File: config.mk
export PLATFORM = asap7
export DESIGN_NAME = serial_adder_flat
export DESIGN_NICKNAME = d
export VERILOG_FILES = /design/src/rtl/serial_adder_if.sv /design/src/rtl/serial_adder.sv /design/src/flat_wrapper.sv
export SDC_FILE = /design/constraint.sdc
export NUM_CORES = 1
export LEC_CHECK = 0
export BUFFER_PORTS_ARGS = -buffer_cell BUFx4_ASAP7_75t_R
export CORE_ASPECT_RATIO = 1.4
export CORE_MARGIN = 1
export CORE_UTILIZATION = 57
export CORNER = BC
export DETAILED_ROUTE_END_ITERATION = 8
export HOLD_SLACK_MARGIN = 3.0
export PLACE_DENSITY = 0.78
export SYNTH_ARGS = -nofsm -noshare
export SYNTH_HDL_FRONTEND = slang
export SYNTH_SLANG_ARGS = --single-unit
File: constraint.sdc
# times in ps, capacitances in fF
create_clock -name clk -period 195 [get_ports clk]
set_clock_uncertainty 5 [all_clocks]
set_input_delay 29.25 -clock clk [delete_from_list [all_inputs] [get_ports clk]]
set_output_delay 29.25 -clock clk [all_outputs]
set_load 3 [all_outputs]
File: src/rtl/serial_adder_if.sv
// Handshake and operand/result bundle for the bit-serial adder/subtractor.
// The master side issues operations; the slave side (the adder) returns results.
interface serial_adder_if #(
   parameter int unsigned WIDTH = 8
);
   logic             start;
   logic [WIDTH-1:0] a;
   logic [WIDTH-1:0] b;
   logic             cin;
   logic             sub;
   logic             busy;
   logic             done;
   logic [WIDTH-1:0] sum;
   logic             cout;
   logic             ovf;

   modport master (
      output start, a, b, cin, sub,
      input  busy, done, sum, cout, ovf
   );

   modport slave (
      input  start, a, b, cin, sub,
      output busy, done, sum, cout, ovf
   );
endinterface

File: src/rtl/serial_adder.sv
// Bit-serial adder/subtractor: one full-adder cell and a carry flop process
// WIDTH-bit operands LSB-first, one bit per clock, with a start/done handshake.
module serial_adder #(
   parameter int unsigned WIDTH = 8
) (
   input logic           clk,
   input logic           rst,
   serial_adder_if.slave bus
);
   localparam int unsigned CNT_W = $clog2(WIDTH + 1);

   typedef enum logic [1:0] {StIdle, StRun, StDone} state_e;

   state_e           state_q;
   logic [WIDTH-1:0] op_a_q;
   logic [WIDTH-1:0] op_b_q;
   logic [WIDTH-1:0] res_q;
   logic [WIDTH-1:0] sum_q;
   logic [CNT_W-1:0] cnt_q;
   logic             carry_q;
   logic             busy_q;
   logic             done_q;
   logic             cout_q;
   logic             ovf_q;

   logic             s_bit;
   logic             carry_nxt;
   logic             last_bit;
   logic [WIDTH-1:0] res_shift;

   assign s_bit     = op_a_q[0] ^ op_b_q[0] ^ carry_q;
   assign carry_nxt = (op_a_q[0] & op_b_q[0]) | (op_a_q[0] & carry_q) | (op_b_q[0] & carry_q);
   assign last_bit  = (cnt_q == CNT_W'(WIDTH - 1));
   // Shift form stays legal for WIDTH == 1, where a part-select would not.
   assign res_shift = (res_q >> 1) | (WIDTH'(s_bit) << (WIDTH - 1));

   always_ff @(posedge clk) begin
      if (rst) begin
         state_q <= StIdle;
         op_a_q  <= '0;
         op_b_q  <= '0;
         res_q   <= '0;
         sum_q   <= '0;
         cnt_q   <= '0;
         carry_q <= 1'b0;
         busy_q  <= 1'b0;
         done_q  <= 1'b0;
         cout_q  <= 1'b0;
         ovf_q   <= 1'b0;
      end else begin
         done_q <= 1'b0;
         unique case (state_q)
            StIdle: begin
               if (bus.start) begin
                  op_a_q  <= bus.a;
                  op_b_q  <= bus.sub ? ~bus.b : bus.b;
                  carry_q <= bus.sub | bus.cin;
                  cnt_q   <= '0;
                  busy_q  <= 1'b1;
                  state_q <= StRun;
               end
            end
            StRun: begin
               op_a_q  <= op_a_q >> 1;
               op_b_q  <= op_b_q >> 1;
               carry_q <= carry_nxt;
               res_q   <= res_shift;
               cnt_q   <= cnt_q + CNT_W'(1);
               if (last_bit) begin
                  // carry_q is the carry into the MSB on this bit
                  sum_q   <= res_shift;
                  cout_q  <= carry_nxt;
                  ovf_q   <= carry_q ^ carry_nxt;
                  done_q  <= 1'b1;
                  busy_q  <= 1'b0;
                  state_q <= StDone;
               end
            end
            StDone: begin
               state_q <= StIdle;
            end
            default: begin
               state_q <= StIdle;
            end
         endcase
      end
   end

   assign bus.busy = busy_q;
   assign bus.done = done_q;
   assign bus.sum  = sum_q;
   assign bus.cout = cout_q;
   assign bus.ovf  = ovf_q;
endmodule

File: src/flat_wrapper.sv
// flat-port wrapper written by rule: the top's interface ports become plain ports
module serial_adder_flat 
#(
   parameter int unsigned WIDTH = 8
)
  (clk, rst, bus_start, bus_a, bus_b, bus_cin, bus_sub, bus_busy, bus_done, bus_sum, bus_cout, bus_ovf);
  serial_adder_if #(.WIDTH(WIDTH)) bus_i ();
  input logic clk;
  input logic rst;
  input wire logic [$bits(bus_i.start)-1:0] bus_start;
  input wire logic [$bits(bus_i.a)-1:0] bus_a;
  input wire logic [$bits(bus_i.b)-1:0] bus_b;
  input wire logic [$bits(bus_i.cin)-1:0] bus_cin;
  input wire logic [$bits(bus_i.sub)-1:0] bus_sub;
  output wire logic [$bits(bus_i.busy)-1:0] bus_busy;
  output wire logic [$bits(bus_i.done)-1:0] bus_done;
  output wire logic [$bits(bus_i.sum)-1:0] bus_sum;
  output wire logic [$bits(bus_i.cout)-1:0] bus_cout;
  output wire logic [$bits(bus_i.ovf)-1:0] bus_ovf;
  assign bus_i.start = bus_start;
  assign bus_i.a = bus_a;
  assign bus_i.b = bus_b;
  assign bus_i.cin = bus_cin;
  assign bus_i.sub = bus_sub;
  assign bus_busy = bus_i.busy;
  assign bus_done = bus_i.done;
  assign bus_sum = bus_i.sum;
  assign bus_cout = bus_i.cout;
  assign bus_ovf = bus_i.ovf;
  serial_adder #(.WIDTH(WIDTH)) u_core (.clk(clk), .rst(rst), .bus(bus_i));
endmodule
==> impl.org <==
** Critical path
- Critical path capture point type :: register
- STA classifies the critical path startpoint as a register.
- Worst r2r src :: u_core.cnt_q[1]$_SDFFE_PP0P_
- Crit path from :: u_core.cnt_q[1]$_SDFFE_PP0P_
- The setup check on the worst reg-to-reg path leaves a slack of 27 ps.
- Crit path required time :: 227 ps
- The largest individual stage delay along the critical path comes from the cell DFFHQNx1_ASAP7_75t_R.
- Crit path arrival time :: 201 ps
- Critical path cell sequence :: NOR3x1, AND2x4, NAND2x1, AOI221x1
- Along the worst path, the maximum fanout reaches 11.
- Category of the critical setup timing path :: reg -> reg
- Cell family contributing the most delay on the critical path :: simple AND/OR/NAND/NOR gates
- The critical path contains buffers and inverters numbering 0 combined.
- Worst stage delay on the critical path :: 53 ps

** Hold path
- Class of the tightest hold or removal check :: in -> reg
- Worst Hold Launch :: bus_a[4]

** Layout
- Summed area of non-filler cells in the final layout :: 33.3 µm²
- The final layout contains 241 nets.
- From synthesis to final layout, the design area changed by 17.6%.
- The filler cells instantiated in the layout total 245.
- The number of antenna diodes in the final layout is 0.
- Fraction of final layout cells with drive strength greater than 1 :: 0.382
- Number of standard cells in the layout, taps in and fillers out :: 280

** Die
- Placeable core region :: 47.7 µm²
- During I/O placement, the number of pins put on the boundary was 33.
- In this run the vertical extent of the chip is 10.3 µm.
- Measured along the x axis, the die boundary spans 7.96 µm.
- The initialized floorplan defines 30 standard-cell rows.
- Initial Utilization :: 0.594
- The floorplan step defined a die boundary enclosing 82.2 µm².

** Yosys
- Counting flops with an async set or reset pin after synthesis yields a share of 0.
- Cell taking the most area after synthesis :: DFFHQNx1_ASAP7_75t_R
- The synthesized design contains 42 register bits.
- Synthesized area per cell :: 0.152 µm²
- The number of different library cells used by synthesis comes to 31.
- Sequential cell area fraction in the yosys report :: 0.433
- Area of the mapped netlist :: 28.3 µm²
- Yosys attributes the largest share of cell area to DFFHQNx1_ASAP7_75t_R (43%), AOI221x1_ASAP7_75t_R (10%), AOI211x1_ASAP7_75t_R (4.3%), INVx1_ASAP7_75t_R (4.0%), OA21x2_ASAP7_75t_R (4.0%).
- Syn_nets :: 208
- Among all flip-flop cells after synthesis, the most frequent one is DFFHQNx1_ASAP7_75t_R.
- Portion of synthesized cell area occupied by the leading cell type :: 0.433
- Gate count of the mapped netlist :: 186
- Ys Warns :: 1

** Detailed routing
- M3 WL post-DR :: 233 µm
- In this run, the number of DRC markers left after iteration 0 of detailed routing was 12.
- DRC errors left :: 0
- After detailed routing, the average wire length per cell comes to 1.61 µm.
- Once detail routing completed, the nets flagged for antenna violations numbered 0.
- M2 routed wirelength after detailed routing :: 159 µm
- The routed design uses 38 µm of M4 wire.
- Detailed-routing iteration count for the pre-antenna-repair pass :: 2
- Number of vias per cell :: 6.28
- The routed layout has 1,758 vias.
- After detailed routing, the total wire length is 451 µm.

** Timing
- Final max-slew violation count :: 0
- Unrepaired setup endpoints after global routing :: false
- Worst setup slack after layout :: 26.5 ps
- Max Clock Freq :: 5.94 GHz
- Dividing the final minimum period by the clock period gives 0.864.
- The hold violation total from the final report came to 0.
- Setup TNS after final layout :: 0 ps
- Final worst path period need :: 168 ps
- Actual slew at the worst max-slew pin :: 80.7 ps
- Final setup violation count :: 0
- Max-Slew Margin vs Limit :: 0.748

** Power
- Summed over all cells, the static leakage comes to 18.9 nW.
- The design draws 0.000641 W.
- Power per unit of standard cell area :: 19,200 mW/mm²
- VDD IR max :: 9.50 mV

** Placement
- The wire-length estimate of the detail-placed layout is 343 µm.
- Placer Congestion :: 0.511
- Prior to clock tree synthesis, the placed netlist has a worst setup slack of 25.7 ps.
- During placement, the flow inserted port buffers numbering 32.
- Placed Instance Area :: 32.7 µm²
- Counting tap cells, the placed design contains a total of 272 instances.

** Outcome
- The run finished with clean final reports.

** Clocking
- Quantity of hold-fixing buffers added after cts :: 0
- Clock-pin slew was measured on the worst setup and hold paths at 31 ps.
- For the worst-skew pair, the clock arrives at the later sink with an insertion delay of 41 ps.
- Counting every sink on the clock net gives 42.
- The number of gates resized after CTS was 0.
- TritonCTS Buffers :: 5
- Buffer levels on the longest clock path :: 2
- Clock root buffer :: BUFx2_ASAP7_75t_R
- In this run the number of H-tree levels came out at 2.
- Clock tree from TritonCTS :: built
- In this run the post-CTS setup repair buffer count came out at 0.

** Global route
- In the global route stage, overall resource usage came out at 0.0706.
- GR Layer Usage M3 :: 0.145
- Summed over all layers, the global routing overflow is 0.
- Entering global routing, the biggest net connects 29 pins.
- Global-route M4 utilization :: 0.0334
- First-pass GRT wire length :: 747 µm
- Global-route M2 utilization :: 0.140
- M3 is the most crowded layer.
- The via count of the first global-routing pass was 1,738.

** Flow run
- The tool flagged a number of max-cap violations equal to 0.
kinds of logic (layout without fill, tap and decap cells):
group | count (synthesis) | in the layout | synth area share
AND/OR/NAND/NOR | 40 | 40 | 0.142
AO/OA/AOI/OAI | 54 | 54 | 0.282
buffers and inverters | 40 | 74 | 0.0860
flip-flops | 42 | 42 | 0.433
XOR/XNOR | 9 | 9 | 0.0510
adder cells (fa/ha/maj) | 1 | 1 | 0.00721
power breakdown:
group          switching, W  internal, W  total [W]
logic             0.0000581    0.0000616   0.000120
clock network      0.000116    0.0000455   0.000162
registers         0.0000115     0.000348   0.000359
worst paths after layout:
path	endpoint	depth (start not counted)
worst min-delay path	u_core.op_a_q[4]$_SDFFE_PP0P_	3
worst max-delay path	u_core.bus.sum[5]$_SDFFE_PP0P_	4
worst max register to register	u_core.bus.sum[5]$_SDFFE_PP0P_	4
worst min register to register	u_core.bus.sum[0]$_SDFFE_PP0P_	1
sequential cells by signal (all words and copies together), names as in the netlist:
name             count
u_core.bus.ovf       1
u_core.bus.done      1
u_core.state_q       2
u_core.bus.sum       8
u_core.bus.busy      1
u_core.cnt_q         4
u_core.op_b_q        8
u_core.op_a_q        8
u_core.res_q         7
u_core.carry_q       1
u_core.bus.cout      1
synth_stat cells (3+ instances only):
library cell,count
AND3x1_ASAP7_75t_R,9
DFFHQNx1_ASAP7_75t_R,42
AOI21x1_ASAP7_75t_R,4
BUFx6f_ASAP7_75t_R,3
AO21x1_ASAP7_75t_R,7
NOR2x1_ASAP7_75t_R,5
AOI221x1_ASAP7_75t_R,14
INVx1_ASAP7_75t_R,26
OA21x2_ASAP7_75t_R,11
BUFx2_ASAP7_75t_R,6
AND2x2_ASAP7_75t_R,4
AND2x4_ASAP7_75t_R,3
NAND2x1_ASAP7_75t_R,11
XOR2x2_ASAP7_75t_R,7
AOI211x1_ASAP7_75t_R,7
AO222x2_ASAP7_75t_R,6
final cells by class:
type                            instances  area (µm²)  area share
Multi-Input combinational cell        104        13.6       0.409
Timing Repair Buffer                   38        3.79       0.114
Sequential cell                        42        12.2       0.368
Inverter                               28        1.27      0.0381
Clock inverter                          3       0.248     0.00744
Clock buffer                            5       0.365      0.0109
Tap cell                               60        1.75      0.0525
tightest hold or removal path, cell delays in order:
cell and delay, ps:
BUFx4_ASAP7_75t_R 16, NAND2x1_ASAP7_75t_R 9, AOI221x1_ASAP7_75t_R 11
per-stage QoR:
stage	utilization	hold WS [ps]
2_1_floorplan	-	30.1
3_3_place_gp	0.686	31.2
3_5_place_dp	0.686	31.3
4_1_cts	0.698	5.21
5_1_grt	0.698	4.03
6_report	0.698	5.41
per-layer routing:
| metal | share of wire | up-vias |
|---|---|---|
| M5 | 0.042 | 0 |
| M4 | 0.084 | 26 |
| M3 | 0.52 | 78 |
| M6 | 0 | 0 |
| M2 | 0.35 | 940 |
| M7 | 0 | - |
| M1 | - | 714 |
cell usage in the layout, fill, tap and decap left out, types with 6 or more instances in the layout:
cell type             instances
AND3x1_ASAP7_75t_R            9
OA21x2_ASAP7_75t_R           11
DFFHQNx1_ASAP7_75t_R         42
AOI211x1_ASAP7_75t_R          7
BUFx4_ASAP7_75t_R            32
AOI221x1_ASAP7_75t_R         14
BUFx3_ASAP7_75t_R             6
AO222x2_ASAP7_75t_R           6
INVx1_ASAP7_75t_R            26
AO21x1_ASAP7_75t_R            7
NAND2x1_ASAP7_75t_R          11
XOR2x2_ASAP7_75t_R            7
Note: power is estimated with default switching activity, not from simulation.
